==> src/rtl/uart_tx_gen.sv <==
// uart_tx_gen: 16550-style UART transmit framer.
// Serialises one character per frame: start bit, 5-8 data bits LSB first,
// optional parity, 1/1.5/2 stop bits, then GUARD_BITS idle bit times.
// All timing advances on i_baud_pulse; each bit lasts OVERSAMPLE ticks.
// Optional feature macro: UART_TX_PARITY_EN (parity state and logic).
// Without it, i_pen/i_eps/i_sticky_parity are ignored and DATA goes to STOP.
module uart_tx_gen #(
    parameter int OVERSAMPLE = 16,
    parameter int GUARD_BITS = 0
) (
    input  logic       i_clk,
    input  logic       i_rst_n,
    input  logic       i_baud_pulse,
    input  logic       i_thre,
    input  logic [7:0] i_din,
    input  logic [1:0] i_wls,
    input  logic       i_pen,
    input  logic       i_eps,
    input  logic       i_sticky_parity,
    input  logic       i_stb,
    input  logic       i_set_break,
    output logic       o_pop,
    output logic       o_sreg_empty,
    output logic       o_tx,
    output logic       o_busy,
    output logic       o_tx_done
);

    localparam int STOP1_T  = OVERSAMPLE;
    localparam int STOP15_T = (3 * OVERSAMPLE) / 2;
    localparam int STOP2_T  = 2 * OVERSAMPLE;
    localparam int GUARD_T  = GUARD_BITS * OVERSAMPLE;
    // Counter must hold the longest single state: 2-bit stop or the guard span
    localparam int MAX_T    = (GUARD_T > STOP2_T) ? GUARD_T : STOP2_T;
    localparam int CNT_W    = $clog2(MAX_T + 1);

`ifdef UART_TX_PARITY_EN
    typedef enum logic [2:0] {IDLE, START, DATA, PARITY, STOP, GUARD} state_t;
`else
    typedef enum logic [2:0] {IDLE, START, DATA, STOP, GUARD} state_t;
`endif

    state_t           r_state;
    logic [CNT_W-1:0] r_cnt;
    logic [2:0]       r_bit;
    logic [7:0]       r_sreg;
    logic [1:0]       r_wls;
    logic             r_stb;
    logic             r_line;
    logic             r_tx;
    logic             r_pop;
    logic             r_sreg_empty;
    logic             r_busy;
    logic             r_tx_done;

    logic [CNT_W-1:0] w_len;
    logic             w_last;
    logic [2:0]       w_last_bit;

`ifdef UART_TX_PARITY_EN
    logic       r_pen;
    logic       r_par;
    logic [7:0] w_mask;
    logic       w_par;

    // Parity over the selected word length, taken from din at load time
    always_comb begin
        w_mask = 8'hFF >> (2'd3 - i_wls);
        if (i_sticky_parity)
            w_par = ~i_eps;
        else
            w_par = (^(i_din & w_mask)) ^ ~i_eps;
    end
`else
    logic w_unused_parity;
    assign w_unused_parity = ^{i_pen, i_eps, i_sticky_parity};
`endif

    // Tick length of the current state; stop length uses the latched LCR
    always_comb begin
        w_len = CNT_W'(OVERSAMPLE);
        case (r_state)
            STOP:    w_len = !r_stb ? CNT_W'(STOP1_T) :
                             (r_wls == 2'd0) ? CNT_W'(STOP15_T) : CNT_W'(STOP2_T);
            GUARD:   w_len = CNT_W'(GUARD_T);
            default: w_len = CNT_W'(OVERSAMPLE);
        endcase
    end

    assign w_last     = (r_cnt == w_len - 1'b1);
    assign w_last_bit = {1'b0, r_wls} + 3'd4;

    // Frame FSM; tx is re-registered every clk so a break shows on the next edge
    always_ff @(posedge i_clk or negedge i_rst_n) begin
        if (!i_rst_n) begin
            r_state      <= IDLE;
            r_cnt        <= '0;
            r_bit        <= '0;
            r_sreg       <= '0;
            r_wls        <= '0;
            r_stb        <= 1'b0;
`ifdef UART_TX_PARITY_EN
            r_pen        <= 1'b0;
            r_par        <= 1'b0;
`endif
            r_line       <= 1'b1;
            r_tx         <= 1'b1;
            r_pop        <= 1'b0;
            r_sreg_empty <= 1'b1;
            r_busy       <= 1'b0;
            r_tx_done    <= 1'b0;
        end else begin
            r_pop     <= 1'b0;
            r_tx_done <= 1'b0;
            r_tx      <= r_line & ~i_set_break;
            if (i_baud_pulse) begin
                case (r_state)
                    IDLE: begin
                        if (!i_thre) begin
                            r_state      <= START;
                            r_cnt        <= '0;
                            r_sreg       <= i_din;
                            r_wls        <= i_wls;
                            r_stb        <= i_stb;
`ifdef UART_TX_PARITY_EN
                            r_pen        <= i_pen;
                            r_par        <= w_par;
`endif
                            r_pop        <= 1'b1;
                            r_sreg_empty <= 1'b0;
                            r_busy       <= 1'b1;
                            r_line       <= 1'b0;
                            r_tx         <= 1'b0;
                        end
                    end
                    START: begin
                        if (w_last) begin
                            r_state <= DATA;
                            r_cnt   <= '0;
                            r_bit   <= '0;
                            r_line  <= r_sreg[0];
                            r_tx    <= r_sreg[0] & ~i_set_break;
                        end else begin
                            r_cnt <= r_cnt + 1'b1;
                        end
                    end
                    DATA: begin
                        if (!w_last) begin
                            r_cnt <= r_cnt + 1'b1;
                        end else if (r_bit != w_last_bit) begin
                            r_cnt  <= '0;
                            r_bit  <= r_bit + 1'b1;
                            r_sreg <= {1'b0, r_sreg[7:1]};
                            r_line <= r_sreg[1];
                            r_tx   <= r_sreg[1] & ~i_set_break;
`ifdef UART_TX_PARITY_EN
                        end else if (r_pen) begin
                            r_state <= PARITY;
                            r_cnt   <= '0;
                            r_line  <= r_par;
                            r_tx    <= r_par & ~i_set_break;
`endif
                        end else begin
                            r_state      <= STOP;
                            r_cnt        <= '0;
                            r_sreg_empty <= 1'b1;
                            r_line       <= 1'b1;
                            r_tx         <= ~i_set_break;
                        end
                    end
`ifdef UART_TX_PARITY_EN
                    PARITY: begin
                        if (w_last) begin
                            r_state      <= STOP;
                            r_cnt        <= '0;
                            r_sreg_empty <= 1'b1;
                            r_line       <= 1'b1;
                            r_tx         <= ~i_set_break;
                        end else begin
                            r_cnt <= r_cnt + 1'b1;
                        end
                    end
`endif
                    STOP: begin
                        if (!w_last) begin
                            r_cnt <= r_cnt + 1'b1;
                        end else if (GUARD_T == 0) begin
                            r_state   <= IDLE;
                            r_cnt     <= '0;
                            r_busy    <= 1'b0;
                            r_tx_done <= 1'b1;
                        end else begin
                            r_state <= GUARD;
                            r_cnt   <= '0;
                        end
                    end
                    GUARD: begin
                        if (w_last) begin
                            r_state   <= IDLE;
                            r_cnt     <= '0;
                            r_busy    <= 1'b0;
                            r_tx_done <= 1'b1;
                        end else begin
                            r_cnt <= r_cnt + 1'b1;
                        end
                    end
                    default: begin
                        r_state <= IDLE;
                        r_cnt   <= '0;
                    end
                endcase
            end
        end
    end

    assign o_pop        = r_pop;
    assign o_sreg_empty = r_sreg_empty;
    assign o_tx         = r_tx;
    assign o_busy       = r_busy;
    assign o_tx_done    = r_tx_done;

endmodule

==> config.mk <==
export PLATFORM = asap7
export DESIGN_NAME = uart_tx_gen
export DESIGN_NICKNAME = d
export VERILOG_FILES = /design/src/rtl/uart_tx_gen.sv
export SDC_FILE = /design/constraint.sdc
export NUM_CORES = 1
export LEC_CHECK = 0
export BUFFER_PORTS_ARGS = -buffer_cell BUFx2_ASAP7_75t_R
export CORE_MARGIN = 1
export CORE_UTILIZATION = 59
export CORNER = BC
export CTS_BUF_LIST = BUFx2_ASAP7_75t_R
export DETAILED_ROUTE_END_ITERATION = 7
export PLACE_DENSITY = 0.83
export SETUP_SLACK_MARGIN = 20.0
export SKIP_LAST_GASP = 1
export SLEW_MARGIN = 5
export SYNTH_ARGS = -nofsm -noshare
export SYNTH_HDL_FRONTEND = slang
export SYNTH_SLANG_ARGS = --single-unit
==> constraint.sdc <==
# times in ps, capacitances in fF
create_clock -name i_clk -period 310 [get_ports i_clk]
set_input_delay 31 -clock i_clk [delete_from_list [all_inputs] [get_ports i_clk]]
set_output_delay 31 -clock i_clk [all_outputs]
set_load 1 [all_outputs]
==> impl_metrics.yaml, run 1 <==
grt:
  grt_overflow_total: 0
  grt_first_pass_wirelength_um: 628
  grt_max_degree: 29
  grt_util_all_layers: 0.07119
  first_global_vias: 1524
critical_path:
  path_buf_inv: 0
  cp_data_required_time_ps: 336
  critical_path.reg2reg.endpoint: "r_sreg[7]$_DFFE_PN0P_"
  crit_chain: "OR3x2 > XNOR2x1 > OA211x2 > AO22x2 > NAND2x2 > AO21x2"
  crit_path_start_kind: "register"
  critical_path_class: "reg2reg"
  critical-path-max-stage-delay_ps: 67
  r2r_cells: 6
  cpMaxStageDelayCell: "DFFASRHQNx1_ASAP7_75t_R"
  largest_delay_share_family_worst_path: "compound AO/OA/AOI/OAI gates"
  cp_data_arrival_time_ps: 286
  path_max_fanout: 10
  critical_path_depth_in_cells: 6
  worst_reg2reg_path_startpoint: "r_state[0]$_DFFE_PN0P_"
  nature_of_the_critical_path_endpoint: "register"
  worst-r2r-setup-slack_ps: 50
timing:
  setup-violations-final: 0
  max_freq_mhz: 3844
  maxSlewViolCount: 0
  post-route-worst-setup-slack_ps: 49.84
  final_min_period_over_clock_period: 0.8392
  worst_hold_slack_ps: -1.429
  hold_viol_final: 3
  rsz0062_at_grt: "no"
  timing.max_slew.rel_slack: 0.7057
  tightestPinTransition_ps: 94.17
  finalCriticalPeriod_ps: 260.2
  fin_setup_tns_ps: 0
  worst_clock_skew_ps: 5.004
cts:
  root_buffer: "BUFx2_ASAP7_75t_R"
  cts_post_setup_buffers_inserted: 0
  cts.clk_slew.worst_paths_ps: 35
  tritoncts_clock_tree: "built"
  cts.sinks: 28
  cts_hold_repair.buffers: 1
  numCtsBuffers: 3
  max-clock-path-buffers: 2
  postCtsResizedCells: 0
  cts_max_level: 1
  clk_latency_ps: 40
floorplan:
  initial_core_util: 0.6031
  dieWidth_um: 8.305
  coreArea_um2: 38.90
  area_of_the_die_um2: 68.97
  io_pins: 24
  chipHeight_um: 8.305
  fp-row-count: 23
logic_synthesis:
  synth_cells: 165
  synth_top_flop_cell: "DFFASRHQNx1_ASAP7_75t_R"
  yosys_warnings: 1
  yosys.cell_types.count: 31
  combinational_family_with_the_most_area_after_synthesis: "simple AND/OR/NAND/NOR gates"
  mappedNetlistArea_um2: 23.46
  synth_async_sr_flop_share: 1.000
  synthSimpleGateAreaFrac: 0.2318
  postSynthAreaPerCell_um2: 0.1422
  synth.ff_latch_count: 28
  synth_xor_xnor_area_share: 0.03480
  synth_seq_area_share: 0.4525
  synth_adder_area_share: 0
  synth-compound-area-share: 0.2045
detailed_routing:
  vias: 1617
  drt_drc_violations_left: 0
  route.final.wire_length_um: 373
  drt_first_pass_iters: 3
  routed_wire_length_per_instance_um: 1.446
  dr.first_iter.drc_count: 65
  routed_m2_length_um: 130
  antenna_violating_nets_post_route: 0
  m4_length_um: 31
  detail_route_m3_wl_um: 190
  dr_vias_cell: 6.267
placement:
  finalWeightedCongestion: 0.5266
  placedInstanceArea_um2: 26.56
  portBuffers: 20
  detailedPlace.worstSlack_ps: 57.96
  post-dp-hpwl_um: 291.2
  dp.cells: 250
power_and_ir_drop:
  power_density_relative_to_cell_area_nw_per_um2: 18650
  total_power_uw: 506.1
  power.static_leakage_uw: 0.01372
  vdd_drop_max_mv: 5.243
status:
  violations_in_the_final_reports: "negative hold slack"
  outcome: "finished, violations left"
final_layout:
  layout-area-overhead-vs-synth_pct: 15.66
  sequential_cell_area_um2: 10.61
  final-instance-count-excl-fill: 258
  antenna_cells_inserted: 0
  drive_above_1_share: 0.2594
  num-fill-cells: 206
  multi_input_area_um2: 11.05
  fin_nets: 232
  final_cell_area_um2: 27.13
job:
  drv_cap: 0
min_path:
  hold_path_class: "in2async"
-- Yosys cell counts, types with 5 or more instances --
library cell | n | area (um2)
AO21x1_ASAP7_75t_R | 16 | 1.400
NOR2x1_ASAP7_75t_R | 19 | 1.662
INVx1_ASAP7_75t_R | 20 | 0.8748
DFFASRHQNx1_ASAP7_75t_R | 28 | 10.61
AOI21x1_ASAP7_75t_R | 9 | 1.050
OA21x2_ASAP7_75t_R | 6 | 0.6124
NAND2x1_ASAP7_75t_R | 6 | 0.5249
AND2x2_ASAP7_75t_R | 5 | 0.4374
AND3x1_ASAP7_75t_R | 14 | 1.225
-- metrics by stage --
stage	utilization	hold slack [ps]
2_1_floorplan	-	5.208
3_3_place_gp	0.6829	38.24
3_5_place_dp	0.6829	38.47
4_1_cts	0.6919	0.4024
5_1_grt	0.6975	0.6680
6_report	0.6975	-1.429
-- state kept, by name, indices dropped and copies added, names as in the netlist --
signal / cells
o_busy: 1
o_pop: 1
o_sreg_empty: 1
o_tx: 1
o_tx_done: 1
r_bit: 3
r_cnt: 6
r_line: 1
r_sreg: 8
r_state: 2
r_stb: 1
r_wls: 2
-- cell type report --
cell class                      count  area share
Tap cell                           46     0.04944
Inverter                           20     0.03224
Timing Repair Buffer               24     0.06448
Clock inverter                      1    0.002149
Clock buffer                        3    0.008060
Sequential cell                    28      0.3912
Tie cell                           28     0.04514
Multi-Input combinational cell    108      0.4073
-- report_power, final --
part	leakage (uW)	total [uW]	internal (uW)	switching [uW]
sequential	0.00334	251	199	52.0
combinational	0.0102	199	107	92.0
clock	0.000163	55.9	14.5	41.3
total	0.0137	506	321	185
-- per-layer routing --
| layer | share of wire | track usage |
|---|---|---|
| M2 | 0.35 | 0.1536 |
| M7 | 0 | 0 |
| M3 | 0.51 | 0.1429 |
| M5 | 0.056 | 0.03395 |
| M4 | 0.083 | 0.02012 |
| M6 | 0 | 0 |
-- placed cells by master (no fill, tap or decap), drive strengths merged, types with 2 or more instances in the layout --
master	Yosys	routed
DFFASRHQN	28	28
INV	20	21
OR3	5	5
OA21	6	6
OAI21	2	2
XNOR2	3	3
AND3	14	14
OA211	3	3
OR2	4	4
AO221	2	2
AOI21	9	9
TIEHI	1	28
AO21	17	17
BUF	8	27
AND4	2	2
NOR2	19	19
XOR2	2	2
NOR3	2	2
AND2	5	5
NAND2	7	7
-- worst max path at each step --
stage,start,end,slack (ps)
floorplan,r_state[1]$_DFFE_PN0P_,r_sreg[7]$_DFFE_PN0P_,77
global placement,r_state[0]$_DFFE_PN0P_,r_sreg[7]$_DFFE_PN0P_,60
detailed placement,r_state[0]$_DFFE_PN0P_,r_sreg[7]$_DFFE_PN0P_,58
CTS,r_state[0]$_DFFE_PN0P_,r_sreg[7]$_DFFE_PN0P_,52
global route,r_state[0]$_DFFE_PN0P_,r_sreg[7]$_DFFE_PN0P_,43
finish,r_state[0]$_DFFE_PN0P_,r_sreg[7]$_DFFE_PN0P_,50
-- cell families after synthesis --
| kind of cell | Yosys count |
|---|---|
| buffers and inverters | 28 |
| AO/OA/AOI/OAI | 44 |
| other | 1 |
| XOR/XNOR | 5 |
| flip-flops | 28 |
| AND/OR/NAND/NOR | 59 |
Note: power is estimated with default switching activity, not from simulation.
==> run 2, diff against run 1 <==
--- a/config.mk
+++ b/config.mk
@@ -7,11 +7,11 @@
 export LEC_CHECK = 0
 export BUFFER_PORTS_ARGS = -buffer_cell BUFx2_ASAP7_75t_R
 export CORE_MARGIN = 1
-export CORE_UTILIZATION = 59
+export CORE_UTILIZATION = 54
 export CORNER = BC
 export CTS_BUF_LIST = BUFx2_ASAP7_75t_R
 export DETAILED_ROUTE_END_ITERATION = 7
-export PLACE_DENSITY = 0.83
+export PLACE_DENSITY = 0.8
 export SETUP_SLACK_MARGIN = 20.0
 export SKIP_LAST_GASP = 1
 export SLEW_MARGIN = 5
==> constraint.sdc (replaced) <==
# times in ps, capacitances in fF
create_clock -name i_clk -period 220 [get_ports i_clk]
set_input_delay 22 -clock i_clk [delete_from_list [all_inputs] [get_ports i_clk]]
set_output_delay 22 -clock i_clk [all_outputs]
set_load 1 [all_outputs]
==> run 2 against run 1 <==
Compared with the run above: the flow now finishes without violations; maximum frequency rose by 24%; worst hold slack improved by 3.0 ps; via count up 5.4%; clock skew grew 0.52 ps; core utilization decreased by 0.99 points; design area rose by 7.3%; routed wire length rose by 10%.
==> impl_metrics.yaml, run 2 (synthesis gave the netlist of run 1 again) <==
status:
  outcome: "finished, final reports clean"
power_and_ir_drop:
  power_density_relative_to_cell_area_nw_per_um2: 26010
  power.static_leakage_uw: 0.01594
  vdd_drop_max_mv: 5.821
final_layout:
  reg.largest.list: "r_sreg x8, r_cnt x6, r_bit x3"
  antenna_cells_inserted: 0
  top_register: "r_sreg"
  final_cell_area_um2: 29.12
  largest_register_ffs: 8
  layout_common_cells: "BUFx2_ASAP7_75t_R, DFFASRHQNx1_ASAP7_75t_R, TIEHIx1_ASAP7_75t_R, INVx1_ASAP7_75t_R, NOR2x1_ASAP7_75t_R"
  fin_nets: 251
  drive_above_1_share: 0.3247
  layout-area-overhead-vs-synth_pct: 24.12
  layout.cells.most_common: "BUFx2_ASAP7_75t_R"
cts:
  cts_max_level: 1
  clk_latency_ps: 39
  cts.clk_slew.worst_paths_ps: 37
  tritoncts_clock_tree: "built"
  cts.sinks: 28
  max-clock-path-buffers: 2
  root_buffer: "BUFx2_ASAP7_75t_R"
  numCtsBuffers: 3
timing:
  tightestPinTransition_ps: 94.37
  max_freq_mhz: 4776
  final_min_period_over_clock_period: 0.9517
  rsz0062_at_grt: "yes"
  worst_clock_skew_ps: 5.522
  setup-violations-final: 0
  maxSlewViolCount: 0
  worst_hold_slack_ps: 1.576
  finalCriticalPeriod_ps: 209.4
  timing.max_slew.rel_slack: 0.7051
  hold_viol_final: 0
  post-route-worst-setup-slack_ps: 10.62
detailed_routing:
  drt_first_pass_iters: 2
  routed_wire_length_per_instance_um: 1.473
  dr_vias_cell: 6.108
  vias: 1704
  dr.first_iter.drc_count: 42
  route.final.wire_length_um: 411
  antenna_violating_nets_post_route: 0
  drt_drc_violations_left: 0
floorplan:
  dieWidth_um: 8.591
  chipHeight_um: 8.591
  io_pins: 24
  fp-row-count: 24
  coreArea_um2: 42.34
  initial_core_util: 0.5541
  area_of_the_die_um2: 73.81
grt:
  grt_first_pass_wirelength_um: 690
  first_global_vias: 1622
  grt_overflow_total: 0
  grt_util_all_layers: 0.06988
  grt_max_degree: 29
critical_path:
  worst_reg2reg_path_startpoint: "r_stb$_DFFE_PN0P_"
  nature_of_the_critical_path_endpoint: "register"
  worstSetupStartpoint: "r_stb$_DFFE_PN0P_"
  path_max_fanout: 6
  crit_path_start_kind: "register"
  cp_data_arrival_time_ps: 235
  critical_path_class: "reg2reg"
  cp_data_required_time_ps: 245
placement:
  post-dp-hpwl_um: 307.2
  placedInstanceArea_um2: 27.24
  portBuffers: 20
  finalWeightedCongestion: 0.5145
  detailedPlace.worstSlack_ps: 9.534
min_path:
  hold_path_class: "in2reg"
  hold_path_startpoint: "i_baud_pulse"
job:
  drv_cap: 0
-- run 2: cell types whose count changed in the layout (fill, tap and decap cells not counted), sizes merged --
| cell | previous run | this run |
|---|---|---|
| AO22 | 1 | 2 |
| BUF | 27 | 45 |
-- run 2: power by group --
part,internal [uW],leakage [uW],switching [uW]
combinational,185,0.0124,155
sequential,280,0.00334,58.8
clock,20.5,0.000163,57.7
total,486,0.0159,272
-- run 2: layout make-up --
| class | instances | area (um2) |
|---|---|---|
| clock buffers | 3 | 0.2187 |
| clock inverters | 1 | 0.05832 |
| fillers | 219 | 13.22 |
| inverters | 20 | 0.8748 |
| multi-input cells | 109 | 11.26 |
| flip-flops and latches | 28 | 10.61 |
| well taps | 48 | 1.400 |
| tie cells | 28 | 1.225 |
| repair buffers | 42 | 3.470 |
-- run 2: layer usage --
| metal | vias to the layer above | GRT usage | routed length (um) |
|---|---|---|---|
| M2 | 934 | 0.1474 | 145 |
| M3 | 93 | 0.1468 | 212 |
| M6 | 0 | 0 | 0 |
| M5 | 2 | 0.02874 | 20 |
| M7 | - | 0 | 0 |
| M1 | 657 | - | - |
| M4 | 18 | 0.01536 | 32 |
-- run 2: worst max-delay path, cell delays in order, from the launching register on --
cell and delay, ps:
DFFASRHQNx1_ASAP7_75t_R 49, OR3x2_ASAP7_75t_R 31, XNOR2x1_ASAP7_75t_R 16, OA211x2_ASAP7_75t_R 36, AO22x2_ASAP7_75t_R 31, NAND2x2_ASAP7_75t_R 13, AO21x2_ASAP7_75t_R 16
-- run 2: path summary, 6_finish.rpt --
| kind | slack (ps) | cells after the start | endpoint |
|---|---|---|---|
| max | 11 | 6 | r_sreg[7]$_DFFE_PN0P_ |
| min | 2 | 2 | o_tx_done$_DFF_PN0_ |
| max reg2reg | 11 | 6 | r_sreg[7]$_DFFE_PN0P_ |
| min reg2reg | 39 | 1 | o_busy$_DFFE_PN0P_ |
| max in group asynchronous | 172 | 2 | r_line$_DFFE_PN1P_ |
| min in group asynchronous | 4 | 2 | r_sreg[6]$_DFFE_PN0P_ |
-- run 2: what timing repair did --
| action | CTS | global route |
|---|---|---|
| endpoints found under the hold margin | 29 | 0 |
| endpoints found under the setup margin | 16 | 16 |
| cloned | 1 | 0 |
| resized for setup | 3 | 3 |
| hold buffers | 6 | 0 |
| pin swaps | 6 | 6 |
| setup buffers | 4 | 5 |
-- run 2: metrics by stage --
| stage | TNS [ps] | util | instances | total power, uW |
|---|---|---|---|---|
| 2_1_floorplan | -8.103 | - | 192 | 610.7 |
| 3_3_place_gp | 0 | 0.6433 | 259 | 644.3 |
| 3_5_place_dp | 0 | 0.6433 | 259 | 654.2 |
| 4_1_cts | 0 | 0.6739 | 274 | 739.0 |
| 5_1_grt | 0 | 0.6877 | 279 | 782.0 |
| 6_report | 0 | 0.6877 | 279 | 757.2 |
==> run 3, diff against run 2 <==
--- a/config.mk
+++ b/config.mk
@@ -6,12 +6,14 @@
 export NUM_CORES = 1
 export LEC_CHECK = 0
 export BUFFER_PORTS_ARGS = -buffer_cell BUFx2_ASAP7_75t_R
+export CELL_PAD_IN_SITES_DETAIL_PLACEMENT = 1
+export CELL_PAD_IN_SITES_GLOBAL_PLACEMENT = 1
 export CORE_MARGIN = 1
-export CORE_UTILIZATION = 54
+export CORE_UTILIZATION = 43
 export CORNER = BC
 export CTS_BUF_LIST = BUFx2_ASAP7_75t_R
 export DETAILED_ROUTE_END_ITERATION = 7
-export PLACE_DENSITY = 0.8
+export PLACE_DENSITY_LB_ADDON = 0.1
 export SETUP_SLACK_MARGIN = 20.0
 export SKIP_LAST_GASP = 1
 export SLEW_MARGIN = 5
==> run 3 against run 2 <==
Compared with the run above: power shrank 0.31%; combinational power up 2%; critical path depth did not move; design area fell by 0.10%; routed wire length grew 9.2%; clock skew down 2.0 ps; global-route usage fell by 0.43 points; worst hold slack improved by 1.7 ps; sequential power shrank 1%; core utilization decreased by 14 points; clock power down 5.6%; die area is 19% higher; largest cell class unchanged.
==> impl_metrics.yaml, run 3 (synthesis gave the netlist of run 1 again) <==
grt:
  grt_overflow_total: 0
  grt_first_pass_wirelength_um: 752
  first_global_vias: 1662
  grt_max_degree: 29
  grt_util_all_layers: 0.06558
floorplan:
  fp-row-count: 27
  initial_core_util: 0.4382
  area_of_the_die_um2: 88.10
  io_pins: 24
  chipHeight_um: 9.386
  dieWidth_um: 9.386
  coreArea_um2: 53.54
timing:
  setup-violations-final: 0
  tightestPinTransition_ps: 97.71
  hold_viol_final: 0
  rsz0062_at_grt: "yes"
  timing.max_slew.rel_slack: 0.6947
  finalCriticalPeriod_ps: 209.4
  worst_clock_skew_ps: 3.478
  final_min_period_over_clock_period: 0.9519
  post-route-worst-setup-slack_ps: 10.58
  maxSlewViolCount: 0
  worst_hold_slack_ps: 3.266
  max_freq_mhz: 4775
status:
  outcome: "finished, final reports clean"
detailed_routing:
  vias: 1704
  routed_wire_length_per_instance_um: 1.587
  antenna_violating_nets_post_route: 0
  dr_vias_cell: 6.021
  drt_first_pass_iters: 4
  dr.first_iter.drc_count: 33
  route.final.wire_length_um: 449
  drt_drc_violations_left: 0
cts:
  cts_max_level: 1
  clk_latency_ps: 37
  tritoncts_clock_tree: "built"
  max-clock-path-buffers: 2
  root_buffer: "BUFx2_ASAP7_75t_R"
  cts.clk_slew.worst_paths_ps: 33
  numCtsBuffers: 3
  cts.sinks: 28
critical_path:
  critical_path.reg2reg.endpoint: "r_sreg[7]$_DFFE_PN0P_"
  path_max_fanout: 7
  worstSetupStartpoint: "r_stb$_DFFE_PN0P_"
  nature_of_the_critical_path_endpoint: "register"
  worst-r2r-setup-slack_ps: 11
  crit_path_start_kind: "register"
  r2r_cells: 6
  critical_path_class: "reg2reg"
  cp_data_arrival_time_ps: 235
  worst_reg2reg_path_startpoint: "r_stb$_DFFE_PN0P_"
  cp_data_required_time_ps: 246
  worst_setup_path_endpoint: "r_sreg[7]$_DFFE_PN0P_"
final_layout:
  layout.cells.most_common: "BUFx2_ASAP7_75t_R"
  drive_above_1_share: 0.3231
  reg.largest.list: "r_sreg x8, r_cnt x6, r_bit x3"
  num-fill-cells: 417
  antenna_cells_inserted: 0
  final_cell_area_um2: 29.09
  fin_nets: 250
  top_register: "r_sreg"
  layout-area-overhead-vs-synth_pct: 23.99
  layout_common_cells: "BUFx2_ASAP7_75t_R, DFFASRHQNx1_ASAP7_75t_R, TIEHIx1_ASAP7_75t_R, INVx1_ASAP7_75t_R, NOR2x1_ASAP7_75t_R"
  largest_register_ffs: 8
placement:
  placedInstanceArea_um2: 27.73
  post-dp-hpwl_um: 341.7
  detailedPlace.worstSlack_ps: 9.936
  portBuffers: 20
  finalWeightedCongestion: 0.5420
power_and_ir_drop:
  vdd_drop_max_mv: 4.579
  power.static_leakage_uw: 0.01568
  power_density_relative_to_cell_area_nw_per_um2: 25950
job:
  drv_cap: 0
min_path:
  hold_path_class: "in2async"
-- run 3: stage by stage --
step           TNS [ps]    util  instances  power [uW]
6_report              0  0.5433        283       754.9
5_1_grt               0  0.5433        283       779.4
4_1_cts               0  0.5403        282       754.6
3_5_place_dp          0  0.5180        268       667.8
3_3_place_gp          0  0.5180        268       659.5
2_1_floorplan    -8.103       -        192       610.7
-- run 3: what timing repair did --
action | 4_1_cts | 5_1_grt
gates cloned | 1 | 0
resized for setup | 1 | 2
hold endpoints to repair | 29 | 0
hold buffers | 6 | 0
endpoints found under the setup margin | 15 | 14
pin swaps | 4 | 4
setup buffers | 4 | 1
-- run 3: layer usage --
metal  wire [um]  GRT usage  vias to the layer above
M7             0          0                        -
M6             0          0                        0
M5            12    0.01558                        0
M4            21    0.01537                       18
M3           247     0.1459                       57
M2           168     0.1388                      974
M1             -          -                      655
-- run 3: area by class of cell --
type / instances / area [um2] / share of cell area
inverter: 20 / 0.8748 / 0.03008
sequential: 28 / 10.61 / 0.3649
tie: 28 / 1.225 / 0.04211
timing repair buffer: 41 / 3.266 / 0.1123
tap: 54 / 1.575 / 0.05414
multi-input combinational: 109 / 11.31 / 0.3890
clock buffer: 3 / 0.2187 / 0.007519
-- run 3: worst max-delay path, stage by stage (launching register included) --
cell and delay (ps):
DFFASRHQNx1_ASAP7_75t_R 48, OR3x2_ASAP7_75t_R 32, XNOR2x1_ASAP7_75t_R 16, OA211x2_ASAP7_75t_R 38, AO22x2_ASAP7_75t_R 31, NAND2x2_ASAP7_75t_R 13, AO21x2_ASAP7_75t_R 16
-- run 3: report_power, final --
part	switching (uW)	internal, uW
clock	54.9	18.8
sequential	55.3	280
combinational	161	185
-- run 3: worst min-delay path by stage --
stage                                          end  slack [ps]        start  depth (start not counted)
final                         r_wls[1]$_DFFE_PN0P_           3      i_rst_n                          2
after global routing         r_sreg[7]$_DFFE_PN0P_           2     i_din[7]                          3
after CTS                    r_sreg[7]$_DFFE_PN0P_           3     i_din[7]                          3
after detailed placement            o_tx$_DFF_PN1_          31  i_set_break                          2
after global placement              o_tx$_DFF_PN1_          30  i_set_break                          2
after floorplan           o_sreg_empty$_DFFE_PN1P_          -4      i_rst_n                          0
